File: config.mk
export PLATFORM = ihp-sg13g2
export DESIGN_NAME = seq_loop_monitor
export DESIGN_NICKNAME = d
export VERILOG_FILES = /design/src/rtl/seq_loop_monitor.sv
export SDC_FILE = /design/constraint.sdc
export NUM_CORES = 1
export LEC_CHECK = 0
export BUFFER_PORTS_ARGS = -buffer_cell sg13g2_buf_2
export CAP_MARGIN = 5
export CORE_MARGIN = 30
export CORE_UTILIZATION = 58
export DETAILED_ROUTE_END_ITERATION = 7
export GPL_TIMING_DRIVEN = 0
export MAX_ROUTING_LAYER = Metal4
export PLACE_DENSITY = 0.81
export SLEW_MARGIN = 10
export SYNTH_ARGS = -nofsm -noshare
export SYNTH_HDL_FRONTEND = slang
export SYNTH_SLANG_ARGS = --single-unit
File: constraint.sdc
create_clock -name clk -period 2.3 [get_ports clk]
set_clock_uncertainty 0.15 [all_clocks]
set_input_delay 0.46 -clock clk [delete_from_list [all_inputs] [get_ports clk]]
set_output_delay 0.46 -clock clk [all_outputs]
set_load 0.005 [all_outputs]
File: src/rtl/seq_loop_monitor.sv
// Passive monitor for an HLS-style block handshake and one loop inside the observed FSM.
// Collects saturating transaction and loop statistics and freezes them once finish is seen.
module seq_loop_monitor #(
   parameter int STATE_W = 3,
   parameter int CNT_W   = 32
) (
   input  logic               clk,
   input  logic               rst_n,
   input  logic               ap_start,
   input  logic               ap_ready,
   input  logic               ap_done,
   input  logic               ap_continue,
   input  logic               finish,
   input  logic [STATE_W-1:0] cur_state,
   input  logic [STATE_W-1:0] pre_loop_state0,
   input  logic [STATE_W-1:0] post_loop_state0,
   input  logic [STATE_W-1:0] quit_loop_state0,
   input  logic [STATE_W-1:0] iter_start_state,
   input  logic [STATE_W-1:0] iter_end_state0,
   input  logic               pre_states_valid,
   input  logic               post_states_valid,
   input  logic               quit_states_valid,
   input  logic               iter_end_states_valid,
   input  logic               one_state_loop,
   input  logic               one_state_block,
   output logic               mod_busy,
   output logic [CNT_W-1:0]   mod_start_cnt,
   output logic [CNT_W-1:0]   mod_done_cnt,
   output logic [CNT_W-1:0]   mod_last_lat,
   output logic               loop_active,
   output logic [CNT_W-1:0]   loop_exec_cnt,
   output logic [CNT_W-1:0]   loop_iter_cnt,
   output logic [CNT_W-1:0]   loop_last_trip,
   output logic [CNT_W-1:0]   loop_last_iter_cyc,
   output logic               frozen
);

   localparam logic [CNT_W-1:0] CNT_MAX  = '1;
   localparam logic [CNT_W-1:0] CNT_ZERO = '0;
   localparam logic [CNT_W-1:0] CNT_ONE  = {{(CNT_W-1){1'b0}}, 1'b1};

   function automatic logic [CNT_W-1:0] sat_inc(input logic [CNT_W-1:0] v);
      return (v == CNT_MAX) ? v : v + CNT_ONE;
   endfunction

   typedef enum logic [1:0] {
      S_IDLE = 2'd0,
      S_BUSY = 2'd1,
      S_WAIT = 2'd2
   } mod_state_t;

   mod_state_t         state;
   mod_state_t         state_nxt;
   logic [CNT_W-1:0]   lat_cnt;
   logic [CNT_W-1:0]   iter_cyc;
   logic [STATE_W-1:0] prev_state;
   logic               upd;
   logic               start_hit;
   logic               iter_end;
   logic               loop_exit;
   logic               entry_ok;
   logic [CNT_W-1:0]   iters_now;
   logic               ready_unused;

   // The edge that samples finish already counts as frozen, so nothing moves on it.
   assign upd          = !frozen && !finish;
   assign ready_unused = ap_ready;
   assign mod_busy     = (state == S_BUSY);

   always_ff @(posedge clk or negedge rst_n) begin
      if (!rst_n) state <= S_IDLE;
      else        state <= state_nxt;
   end

   always_comb begin
      state_nxt = state;
      case (state)
         S_IDLE: begin
            if (ap_start) begin
               if (ap_done) state_nxt = ap_continue ? S_IDLE : S_WAIT;
               else         state_nxt = S_BUSY;
            end
         end
         S_BUSY: if (ap_done) state_nxt = ap_continue ? S_IDLE : S_WAIT;
         S_WAIT: if (ap_continue) state_nxt = S_IDLE;
         default: state_nxt = S_IDLE;
      endcase
      if (!upd) state_nxt = state;
   end

   always_ff @(posedge clk or negedge rst_n) begin
      if (!rst_n) begin
         mod_start_cnt <= CNT_ZERO;
         mod_done_cnt  <= CNT_ZERO;
         mod_last_lat  <= CNT_ZERO;
         lat_cnt       <= CNT_ZERO;
         frozen        <= 1'b0;
      end else begin
         if (finish) frozen <= 1'b1;
         if (upd) begin
            case (state)
               S_IDLE: begin
                  if (ap_start) begin
                     mod_start_cnt <= sat_inc(mod_start_cnt);
                     lat_cnt       <= CNT_ONE;
                     if (ap_done) begin
                        mod_done_cnt <= sat_inc(mod_done_cnt);
                        mod_last_lat <= CNT_ONE;
                     end
                  end
               end
               S_BUSY: begin
                  lat_cnt <= sat_inc(lat_cnt);
                  if (ap_done) begin
                     mod_done_cnt <= sat_inc(mod_done_cnt);
                     mod_last_lat <= sat_inc(lat_cnt);
                  end
               end
               default: ;
            endcase
         end
      end
   end

   assign start_hit = (cur_state == iter_start_state);
   assign iter_end  = loop_active &&
                      ((iter_end_states_valid && (cur_state == iter_end_state0)) ||
                       (one_state_loop && start_hit));
   assign loop_exit = loop_active && quit_states_valid && (prev_state == quit_loop_state0) &&
                      post_states_valid && (cur_state == post_loop_state0);
   assign entry_ok  = start_hit &&
                      (!one_state_block || !pre_states_valid || (prev_state == pre_loop_state0));
   assign iters_now = iter_end ? sat_inc(loop_iter_cnt) : loop_iter_cnt;

   always_ff @(posedge clk or negedge rst_n) begin
      if (!rst_n) begin
         prev_state         <= '0;
         loop_active        <= 1'b0;
         loop_exec_cnt      <= CNT_ZERO;
         loop_iter_cnt      <= CNT_ZERO;
         loop_last_trip     <= CNT_ZERO;
         loop_last_iter_cyc <= CNT_ZERO;
         iter_cyc           <= CNT_ZERO;
      end else if (upd) begin
         prev_state <= cur_state;
         if (loop_active) begin
            // iter_cyc restarts at 0 so the next body cycle counts as 1.
            if (iter_end) begin
               loop_last_iter_cyc <= sat_inc(iter_cyc);
               iter_cyc           <= CNT_ZERO;
            end else begin
               iter_cyc <= sat_inc(iter_cyc);
            end
            loop_iter_cnt <= iters_now;
            if (loop_exit) begin
               loop_last_trip <= iters_now;
               loop_active    <= 1'b0;
               if (entry_ok) begin
                  loop_active   <= 1'b1;
                  loop_exec_cnt <= sat_inc(loop_exec_cnt);
                  loop_iter_cnt <= CNT_ZERO;
                  iter_cyc      <= CNT_ONE;
               end
            end
         end else if (entry_ok) begin
            loop_active   <= 1'b1;
            loop_exec_cnt <= sat_inc(loop_exec_cnt);
            loop_iter_cnt <= CNT_ZERO;
            iter_cyc      <= CNT_ONE;
         end
      end
   end

endmodule

### Word level (Yosys, flattened, before mapping)

Index checks and enable logic that the tools add are counted.

| storage, ports and cells | value |
|---|---|
| input bits | 31 |
| register bits | 295 |
| output and inout port bits | 227 |
| logic and storage cells | 101 |

| cells by class | value |
|---|---|
| add/subtract/negate cells | 6 |
| eq/ne operators | 18 |
| mux-type cells | 36 |
| bitwise logic cells | 1 |
| reductions and logical operators | 27 |

Operators with widths:

| operator | count |
|---|---|
| 2-to-1 mux 32 bit | 24 |
| adder 32 x 1 -> 32 bit, second input constant | 6 |
| == test 32 bit, second input constant | 6 |
| one-hot mux 32 bit (2 select lines) | 3 |
| == test 3 bit | 5 |
| 2-to-1 mux 2 bit | 5 |
| logical AND 1 bit | 9 |
| AND reduction 3 bit | 3 |
| inequality test 2 bit, second input constant | 4 |
| AND reduction 4 bit | 2 |
| one-hot mux 2 bit (3 select lines) | 1 |
| AND reduction 5 bit | 1 |
| logical NOT 1 bit | 4 |
| AND reduction 2 bit | 2 |
| nonzero test 2 bit | 2 |
| logical OR 1 bit | 3 |
| 2-to-1 mux 1 bit | 3 |
| == test 2 x 1 -> 1 bit, second input constant | 1 |
| == test 2 bit, second input constant | 1 |
| logical NOT 2 bit | 1 |
| inequality test 2 x 1 -> 1 bit, second input constant | 1 |
| NOT 1 bit | 1 |

### Longest topological paths before layout

Gate-level depths: netlist of the first run.

| logic depth | value |
|---|---|
| word-level depth | 8 |
| depth in mapped cells | 11 |
| depth with buffers taken out | 7 |

### Least setup slack after synthesis of the first run

OpenSTA, ideal clock, no wires.

| path | value |
|---|---|
| kind | input to register |
| start | input cur_state[1] |
| end | register loop_last_trip[24] |
| slack | 465 ps |
| library setup time | 122 ps |
| stages on the path | 10 |
| data required time | 2,028 ps |
| arrival time | 1,564 ps |
| buffers on the path | 4 |
| cells stage by stage | buf_2 > xnor2_1 > nand4_1 > buf_2 > and2_1 > buf_1 > buf_2 > nor3_1 > mux2_1 > mux2_1 |

| between the ends | value |
|---|---|
| longest elaborated chain between the ends | 5 |
| elaborated cells between the ends (all ways) | 10 |
| those cells by class | eq/ne (3); mux (1); reduce/logical (6) |

Ends and longest elaborated chain:

| item | line | text |
|---|---|---|
| start, declared | 14 | `input logic [STATE_W-1:0] cur_state,` |
| == test 3 bit, on equally long branches | 127, 125 |  |
| logical AND 1 bit, on equally long branches | 127, 128 |  |
| logical OR 1 bit | 127 | `((iter_end_states_valid && (cur_state == iter_end_state0)) \|\|` |
| logical AND 1 bit | 126 | `assign iter_end = loop_active &&` |
| 2-to-1 mux 32 bit | 133 | `assign iters_now = iter_end ? sat_inc(loop_iter_cnt) : loop_iter_cnt;` |
| end signal, assigned | 156 | `loop_last_trip <= iters_now;` |
| end, declared | 33 | `output logic [CNT_W-1:0] loop_last_trip,` |

Several ways; a longest one is shown, not always the timed one.
A chain may end at the register's enable or synchronous reset.

### Worst setup path in the final report of the first run

| path | value |
|---|---|
| start | register loop_iter_cnt[1] |
| end | register loop_last_trip[18] |

| between the ends | value |
|---|---|
| longest elaborated chain between the ends | 3 |
| elaborated cells between the ends (all ways) | 4 |
| those cells by class | add/sub (1); eq/ne (1); mux (2) |

Ends and longest elaborated chain:

| item | line | text |
|---|---|---|
| start, declared | 32 | `output logic [CNT_W-1:0] loop_iter_cnt,` |
| start signal, assigned | 154 | `loop_iter_cnt <= iters_now;` |
| adder 32 x 1 -> 32 bit or == test 32 bit (tied branches) | 43 | `return (v == CNT_MAX) ? v : v + CNT_ONE;` |
| 2-to-1 mux 32 bit * | 43 |  |
| 2-to-1 mux 32 bit * | 133 |  |

Every way passes the cells marked *; elsewhere a longest branch is shown, timed or not.

==> flow_summary.yaml, run 1 <==
logic_synthesis:
  ys_warn_count: 1
  synth_area_leaders: "dfrbpq_1, xnor2_1, a21oi_1"
  synth_commonest_cells: "dfrbpq_1, a21oi_1, o21ai_1"
  synth_most_common_cell: "dfrbpq_1"
  synth_area_mm2: 0.0300
  syn_avg_cell_area_um2: 16.1
  synthFlopType: "dfrbpq_1"
  ys_ff_latch: 295
  seq_area_frac_synth: 0.482
  syn_inst: 1866
  ys_types: 35
  synth_top_area_cell: "dfrbpq_1"
  synth_fp_nets: 1897
  synth.top_cell.area_share: 0.482
routing:
  wl_metal2_um: 35200
  metal4WireLength_um: 3650
  dr_wl_metal3_um: 33400
  drt-total-wl_um: 72300
  drc: 0
  wire_per_inst_um: 31.6
  vias: 15100
  drtIter0Drc: 1043
  routed_via_density: 6.58
  firstDrtPassIters: 5
  routed.top_layer: "Metal4"
  postRouteAntennaNets: 0
timing:
  rsz0062_at_grt: "no"
  worstMarginPinSlew_ns: 0.370
  fmax_ghz: 0.460
  drv_slew: 0
  slew-limit-headroom: 0.852
  fin_crit_ns: 2.17
  drv_fanout: 0
  min_period_over_period: 0.944
  hold_violations: 0
  setup_viol: 0
grt:
  overflow: 0
  antenna_found_initial: 0
  grt_pass1_vias: 15000
  grt_max_degree: 9
  grt_pass1_wl_um: 108000
  groute.usage.overall: 0.155
worst_setup_path:
  cp_max_fo: 8
  timing.rr.start: "loop_iter_cnt[1]"
  r2r-end: "loop_last_trip[18]"
  cpMostUsedCell: "buf_2"
  crit_required_ns: 2.32
  rrSetupSlack_ns: 0.13
  cp_slowest_cell: "dfrbpq_1"
  start_kind: "flip-flop"
  path_cells: "buf_2, buf_1, and3_1, buf_2, nand4_1, a21oi_1, buf_2, buf_4, buf_1, and2_1, buf_4, a21oi_1, o21ai_1"
  endpoint_kind: "flip-flop"
  worstSetupPathType: "reg2reg"
  ff2ff_path_depth: 13
  crit_path_max_incr_delay_ns: 0.22
  worstPathArrival_ns: 2.19
pwr:
  max-vdd-ir-drop_mv: 4.85
  power.density_mw_per_mm2: 342
  p_leak_nw: 1250
min_path:
  hold_path_depth: 2
  min_to: "loop_last_iter_cyc[30]"
  hold_path_startpoint: "loop_last_iter_cyc[30]"
  hp-class: "reg2reg"
cells_and_area:
  fin_util: 0.684
  antenna_cells: 0
  area_growth_pct: 17.4
  nets: 2318
  final_layout_size_suffix_gt1_frac: 0.200
  final_area_mm2: 0.0352
clock_network:
  root_buffer: "buf_8"
  path_clk_slew_ns: 0.03
  numCtsBuffers: 46
  worstSkewPairLatency_ns: 0.31
  cts.sinks: 295
  hold_buffers: 0
  ctsHtreeMaxLevel: 3
  cts_tree: "built"
  cts_buffer_depth: 3
run_status:
  status: "completed"
floorplan:
  die_w_um: 287
  taps: 0
  die-area_mm2: 0.0826
  row_count: 60
  io_pins: 258
  coreArea_mm2: 0.0515
  start_util: 0.582
  die_h_um: 287
run:
  maxCapViolCount: 0
placement:
  portBuffers: 253
  placed_area_mm2: 0.0331
  place_congestion: 0.730
  dp_hpwl_um: 57000
## worst max path at each step
stage	slack, ns	to	cells after the start	startpoint
2_1_floorplan	0.46	loop_last_trip[24]	10	cur_state[1]
4_1_cts	0.09	loop_exec_cnt[24]	13	loop_active
6_report	0.13	loop_last_trip[18]	13	loop_iter_cnt[1]
3_5_place_dp	-0.31	loop_exec_cnt[24]	12	cur_state[1]
3_3_place_gp	-2.12	mod_done_cnt[21]	1	rst_n
5_1_grt	0.006	loop_exec_cnt[21]	13	loop_active
## layer usage
layer | track usage | vias to the layer above
Metal1 | - | 7394
Metal2 | 0.270 | 7061
Metal3 | 0.182 | 609
Metal4 | 0.00472 | 0
Metal5 | - | -
## cells in the final DEF (no fill, tap or decap), types with 19 or more instances in the layout
cell      Yosys  layout
a22oi_1      57      57
nand3_1     102     102
buf_2        91     348
xnor2_1     114     114
and2_1       53      53
a21o_1       48      48
nor2b_1      19      19
a21oi_1     149     149
dfrbpq_1    295     295
nand2_1     125     125
nor3_1       43      43
inv_1        98      99
buf_1       125     240
nor2_1      106     106
and4_1       21      21
buf_8        15      24
buf_4        27      28
nor4_1       19      19
mux2_1       20      20
nand4_1      67      67
xor2_1       27      27
and3_1       42      42
buf_16        0      40
o21ai_1     131     131
## logic make-up (layout without fill, tap and decap cells)
kind of cell / count (synthesis) / after routing / synth area share
xor gates and xnor gates: 141 / 141 / 0.0683
buffers and inverters: 356 / 779 / 0.100
muxes: 20 / 20 / 0.0121
AOI/OAI and AO/OA: 394 / 394 / 0.130
and+or+nand+nor: 660 / 660 / 0.207
DFF: 295 / 295 / 0.482
## state kept, by name, indices dropped and copies added, names as in the netlist
name / cells
iter_cyc: 32
lat_cnt: 32
loop_exec_cnt: 32
loop_iter_cnt: 32
loop_last_iter_cyc: 32
loop_last_trip: 32
mod_done_cnt: 32
mod_last_lat: 32
mod_start_cnt: 32
prev_state: 3
state: 2
frozen: 1
loop_active: 1
## timing repair
item | 4_1_cts | 5_1_grt
resized for setup | 3 | 3
pin swaps | 0 | 1
setup buffers | 0 | 1
setup endpoints to repair | 8 | 16
## report_power, final
part,switching (mW),internal (mW),total [mW]
logic,0.416,0.285,0.701
registers,0.0569,6.96,7.01
clock network,1.51,2.81,4.32
total,1.98,10.0,12.0
## critical path: cells and delay by family (launching register included)
kind,cells,cell delay (ns)
AND/OR/NAND/NOR,3,0.43
flip-flops,1,0.22
buffers and inverters,7,0.95
AO/OA/AOI/OAI,3,0.29
## metrics by stage
step / setup TNS [ns] / setup WS, ns / hold WS (ns) / instances / power [mW]
4_1_cts: 0 / 0.0887 / 0.129 / 2288 / 12.0
6_report: 0 / 0.128 / 0.134 / 2289 / 12.0
5_1_grt: 0 / 0.00612 / 0.130 / 2289 / 12.3
2_1_floorplan: 0 / 0.465 / 0.120 / 1866 / 7.46
3_5_place_dp: -7.88 / -0.313 / 0.126 / 2238 / 7.75
3_3_place_gp: -595.80 / -2.12 / 0.124 / 2119 / 7.76
## final cells by class
| type | instances | area (um^2) |
|---|---|---|
| clock inverter | 1 | 5.44 |
| timing repair buffer | 373 | 3180 |
| fill | 2441 | 16300 |
| clock buffer | 49 | 2030 |
| buffer | 258 | 2480 |
| sequential | 295 | 14500 |
| inverter | 98 | 533 |
| multi-input combinational | 1215 | 12500 |
(Power assumes the default switching activity.)
==> inputs of run 2 (changes only) <==
--- a/config.mk
+++ b/config.mk
@@ -5,10 +5,12 @@
 export SDC_FILE = /design/constraint.sdc
 export NUM_CORES = 1
 export LEC_CHECK = 0
+export ABC_AREA = 1
 export BUFFER_PORTS_ARGS = -buffer_cell sg13g2_buf_2
 export CAP_MARGIN = 5
-export CORE_MARGIN = 30
-export CORE_UTILIZATION = 58
+export CORE_MARGIN = 18
+export CORE_UTILIZATION = 57
+export CTS_CLUSTER_SIZE = 7
 export DETAILED_ROUTE_END_ITERATION = 7
 export GPL_TIMING_DRIVEN = 0
 export MAX_ROUTING_LAYER = Metal4
==> run 2 against run 1 <==
Against the previous run: the flow now finishes with violations (setup timing); die area fell by 20%; sequential cell count did not move; register-to-register slack got worse by 1.2 ns; sequential power rose by 5.6%; via count rose by 28%; utilization rose by 16 points; global-route usage rose by 8.9 points; combinational power rose by 46%; sequential share of layout area fell by 5.4 points; total power rose by 14%; synthesized cell count fell by 5.0%; largest power group unchanged; highest routed layer unchanged.
==> flow_summary.yaml, run 2 <==
pwr:
  power.density_mw_per_mm2: 337
  p_leak_nw: 906
  max-vdd-ir-drop_mv: 13.0
grt:
  antenna_found_initial: 0
  gr-usage-metal2: 0.469
  grt_pass1_vias: 17500
  busiest_layer: "Metal2"
  grtUsagemetal3: 0.220
  grtUsagemetal4: 0.0499
  grt_pass1_wl_um: 134000
  groute.usage.overall: 0.244
  overflow: 0
  grt_max_degree: 9
timing:
  hold_violations: 0
  min_period_over_period: 1.45
  fin_crit_ns: 3.34
  fmax_ghz: 0.300
  drv_slew: 0
  setup_slack_ns: -1.04
  slew-limit-headroom: 0.863
  rsz0062_at_grt: "yes"
  drv_fanout: 0
  worstMarginPinSlew_ns: 0.345
  setup_viol: 241
routing:
  vias: 19300
  drc: 0
  drt-total-wl_um: 98600
  wire_per_inst_um: 35.1
  postRouteAntennaNets: 0
  firstDrtPassIters: 5
  drtIter0Drc: 2412
  routed_via_density: 6.88
floorplan:
  coreArea_mm2: 0.0482
  start_util: 0.575
  die_h_um: 257
  taps: 0
  die-area_mm2: 0.0658
  row_count: 58
  die_w_um: 257
  io_pins: 258
placement:
  placed_area_mm2: 0.0315
  portBuffers: 256
  pre_cts_ws_ns: -1.27
  place_congestion: 0.685
  dp_hpwl_um: 47900
  dp_cells: 2146
worst_setup_path:
  cpMostUsedCell: "nand2_2"
  timing.rr.start: "lat_cnt[2]"
  rrSetupSlack_ns: -1.04
  ff2ff_path_depth: 29
  cpLargestDelayFamily: "simple AND/OR/NAND/NOR gates"
  crit_required_ns: 2.32
  cp_slowest_cell: "dfrbpq_2"
  r2r-end: "lat_cnt[31]"
  endpoint_kind: "flip-flop"
  crit_path_start: "lat_cnt[2]"
  start_kind: "flip-flop"
  worstPathArrival_ns: 3.36
  crit_path_max_incr_delay_ns: 0.20
  cp_max_fo: 4
  worstSetupPathType: "reg2reg"
  crit_buf_inv: 8
logic_synthesis:
  synth_most_common_cell: "nand2_1"
  syn_inst: 1772
  synth_commonest_cells: "nand2_1, dfrbpq_1, o21ai_1"
  synth_area_leaders: "dfrbpq_1, o21ai_1, nand2_1"
  synth.top_cell.area_share: 0.521
  synth_fp_nets: 1803
  synthFlopType: "dfrbpq_1"
  ys_types: 29
  synth_area_mm2: 0.0277
  synth_top_area_cell: "dfrbpq_1"
  ys_ff_latch: 295
  ys_warn_count: 1
  syn_avg_cell_area_um2: 15.6
  seq_area_frac_synth: 0.521
clock_network:
  numCtsBuffers: 52
  root_buffer: "buf_8"
  cts_buffer_depth: 3
  path_clk_slew_ns: 0.03
  cts.sinks: 295
  worstSkewPairLatency_ns: 0.33
  cts_tree: "built"
  ctsHtreeMaxLevel: 3
cells_and_area:
  final_cell_mix: "buf_1, buf_2, dfrbpq_1"
  final_layout_size_suffix_gt1_frac: 0.246
  fin_util: 0.843
  layout_commonest_cell: "buf_1"
  nets: 2815
  area_growth_pct: 46.6
  final_area_mm2: 0.0406
  fin_cells: 2806
  antenna_cells: 0
min_path:
  min_to: "mod_last_lat[7]"
  hold_path_depth: 2
  hp-class: "reg2reg"
  hold_path_startpoint: "mod_last_lat[7]"
run:
  maxCapViolCount: 0
run_status:
  violations: "setup timing"
  status: "finished with violations"
==> run 2: changes by cell type in the layout (fill, tap and decap cells not counted), sizes merged, moves of 44 or more <==
cell and delta:
buf +428, nand2 +188, inv +140, o21ai +130, a21oi -94, a22oi -55, a21o -45, and2 -44
==> run 2: through the flow <==
step / power (mW) / hold slack [ns] / setup TNS (ns)
global placement: 8.21 / 0.132 / -738.84
detailed placement: 8.22 / 0.132 / -218.36
finish: 13.7 / 0.146 / -138.99
floorplan: 7.81 / 0.126 / -42.24
CTS: 13.3 / 0.141 / -57.68
global route: 13.9 / 0.161 / -170.37
==> run 2: cells by family (layout without fill, tap and decap cells) <==
kind of cell | after synthesis | in the layout | synth area share
simple gates | 676 | 676 | 0.202
compound gates | 323 | 323 | 0.106
buf+inv | 313 | 1347 | 0.0780
flops | 295 | 295 | 0.521
xor+xnor | 116 | 116 | 0.0607
mux | 49 | 49 | 0.0321
==> run 2: area by class of cell <==
type | instances | area [um^2]
Buffer | 73 | 1280
Timing Repair Buffer | 960 | 9070
Clock buffer | 75 | 2560
Clock inverter | 1 | 5.44
Multi-Input combinational cell | 1164 | 11900
Sequential cell | 295 | 14500
Fill cell | 1393 | 7560
Inverter | 238 | 1340
==> run 2: layer usage <==
| layer | routed length [um] | share of wire |
|---|---|---|
| Metal2 | 45600 | 0.46 |
| Metal3 | 35200 | 0.36 |
| Metal4 | 17800 | 0.18 |
| Metal5 | 0 | 0 |
==> run 2: worst max path at each step <==
stage                                   endpoint  slack, ns  depth (start not counted)
after CTS                        mod_last_lat[6]      -0.37                         35
after detailed placement            iter_cyc[26]      -1.27                         18
final                                lat_cnt[31]      -1.04                         29
after floorplan                 mod_done_cnt[16]      -0.36                         21
after global placement    loop_last_iter_cyc[13]      -2.17                          1
after global routing                 lat_cnt[31]      -1.10                         29
==> run 2: power by group <==
group | switching [mW] | internal (mW)
clock | 1.82 | 3.45
sequential | 0.196 | 7.20
combinational | 0.631 | 0.388
total | 2.65 | 11.0
==> run 2: worst register-to-register path, delay by kind of cell (launching register included) <==
kind	cells	stage delay [ns]
AOI/OAI and AO/OA	2	0.27
buffers and inverters	8	0.88
DFF	1	0.20
and+or+nand+nor	19	1.67
==> run 2: repair_timing <==
item                                    in CTS  in global routing
endpoints found under the setup margin     254                263
endpoints found under the hold margin        0                  0
gates cloned                                 0                  0
hold buffers                                 0                  0
setup buffers                              610                144
resized for setup                          179                155
pin swaps                                   85                103
==> inputs of run 3 (changes only) <==
--- a/config.mk
+++ b/config.mk
@@ -15,7 +15,7 @@
 export GPL_TIMING_DRIVEN = 0
 export MAX_ROUTING_LAYER = Metal4
 export PLACE_DENSITY = 0.81
-export SLEW_MARGIN = 10
+export SKIP_CTS_REPAIR_TIMING = 1
 export SYNTH_ARGS = -nofsm -noshare
 export SYNTH_HDL_FRONTEND = slang
 export SYNTH_SLANG_ARGS = --single-unit
==> run 3 against run 2 <==
Against the previous run: the flow still finishes with violations (setup timing); critical path depth rose by 4; first-iteration DRC count fell by 54%; utilization fell by 6.3 points; cell count fell by 13%; register-to-register slack improved by 0.29 ns; hold slack got worse by 0.0053 ns; sequential cell count did not move; routed wire length fell by 29%; via count fell by 21%; combinational power fell by 14%.
==> flow_summary.yaml, run 3 (same netlist as run 2, synthesis figures left out) <==
run_status:
  status: "finished with violations"
  violations: "setup timing"
floorplan:
  coreArea_mm2: 0.0482
  taps: 0
  die-area_mm2: 0.0658
  row_count: 58
  io_pins: 258
  start_util: 0.575
  die_w_um: 257
  die_h_um: 257
routing:
  drtIter0Drc: 1114
  vias: 15300
  drc: 0
  drt-total-wl_um: 70300
  routed_via_density: 6.27
  wire_per_inst_um: 28.7
  firstDrtPassIters: 5
  postRouteAntennaNets: 0
grt:
  antenna_found_initial: 0
  grt_pass1_vias: 13600
  groute.usage.overall: 0.165
  grt_max_degree: 9
  overflow: 0
  grt_pass1_wl_um: 93900
cells_and_area:
  final_layout_size_suffix_gt1_frac: 0.249
  antenna_cells: 0
  final_cell_mix: "buf_1, dfrbpq_1, buf_2"
  final_area_mm2: 0.0376
  regArea_mm2: 0.0145
  fill_cells: 1755
  fin_util: 0.780
  nets: 2455
  layout_commonest_cell: "buf_1"
  area_growth_pct: 35.7
  multiInputGateArea_mm2: 0.0117
timing:
  fin_crit_ns: 3.05
  drv_slew: 0
  setup_slack_ns: -0.748
  slew-limit-headroom: 0.875
  setup_viol: 236
  rsz0062_at_grt: "yes"
  hold_violations: 0
  fmax_ghz: 0.328
  drv_fanout: 0
  worstMarginPinSlew_ns: 0.313
  min_period_over_period: 1.33
run:
  maxCapViolCount: 0
pwr:
  power.density_mw_per_mm2: 355
  p_total_mw: 13.3
  p_leak_nw: 1020
  max-vdd-ir-drop_mv: 10.3
clock_network:
  cts_tree: "built"
  numCtsBuffers: 52
  root_buffer: "buf_8"
  cts.sinks: 295
  path_clk_slew_ns: 0.03
  ctsHtreeMaxLevel: 3
  cts_buffer_depth: 3
  worstSkewPairLatency_ns: 0.32
min_path:
  hp-class: "reg2reg"
worst_setup_path:
  cpMostUsedCell: "buf_1"
  crit_path_max_incr_delay_ns: 0.20
  cp_slowest_cell: "dfrbpq_2"
  endpoint_kind: "flip-flop"
  worstPathArrival_ns: 3.09
  worstSetupPathType: "reg2reg"
  cp_max_fo: 4
  crit_required_ns: 2.34
  start_kind: "flip-flop"
placement:
  placed_area_mm2: 0.0315
  place_congestion: 0.685
  dp_hpwl_um: 47900
  portBuffers: 256
run 3: final cells by class:
| cell class | count | share of cell area |
|---|---|---|
| Sequential cell | 295 | 0.385 |
| Inverter | 238 | 0.0350 |
| Timing Repair Buffer | 599 | 0.166 |
| Buffer | 74 | 0.0341 |
| Clock buffer | 75 | 0.0680 |
| Clock inverter | 1 | 0.000145 |
| Multi-Input combinational cell | 1164 | 0.312 |
run 3: final timing paths:
path,slack (ns),endpoint,start,cells after the start
max,-0.75,loop_exec_cnt[7],loop_exec_cnt[1],33
min,0.14,mod_last_lat[7],mod_last_lat[7],2
max reg2reg,-0.75,loop_exec_cnt[7],loop_exec_cnt[1],33
min reg2reg,0.14,mod_last_lat[7],mod_last_lat[7],2
max in group asynchronous,0.65,loop_last_iter_cyc[12],rst_n,6
min in group asynchronous,0.57,loop_last_trip[5],rst_n,3
run 3: worst max-delay path: cells and delay by family, from the launching register on:
| family | cells | cell delay (ns) |
|---|---|---|
| flip-flops | 1 | 0.20 |
| XOR/XNOR | 1 | 0.11 |
| AND/OR/NAND/NOR | 6 | 0.53 |
| buffers and inverters | 25 | 1.91 |
| AO/OA/AOI/OAI | 1 | 0.04 |
run 3: layer usage:
layer | track usage | part of all wire | routed length [um]
Metal5 | - | 0 | 0
Metal4 | 0.00495 | 0.082 | 5790
Metal3 | 0.176 | 0.40 | 27800
Metal2 | 0.312 | 0.52 | 36700
run 3: report_power, final:
group          switching, mW  total (mW)  internal (mW)
Clock                   1.65        5.10           3.45
Sequential             0.170        7.37           7.20
Combinational          0.526       0.882          0.356
Total                   2.35        13.3           11.0
run 3: through the flow:
stage	setup slack [ns]	std cells	setup TNS [ns]	hold WS, ns
2_1_floorplan	-0.361	1772	-42.24	0.126
3_3_place_gp	-2.17	2028	-738.84	0.132
3_5_place_dp	-1.27	2146	-218.36	0.132
4_1_cts	-1.31	2222	-209.14	0.141
5_1_grt	-0.910	2446	-166.42	0.158
6_report	-0.748	2446	-123.37	0.140
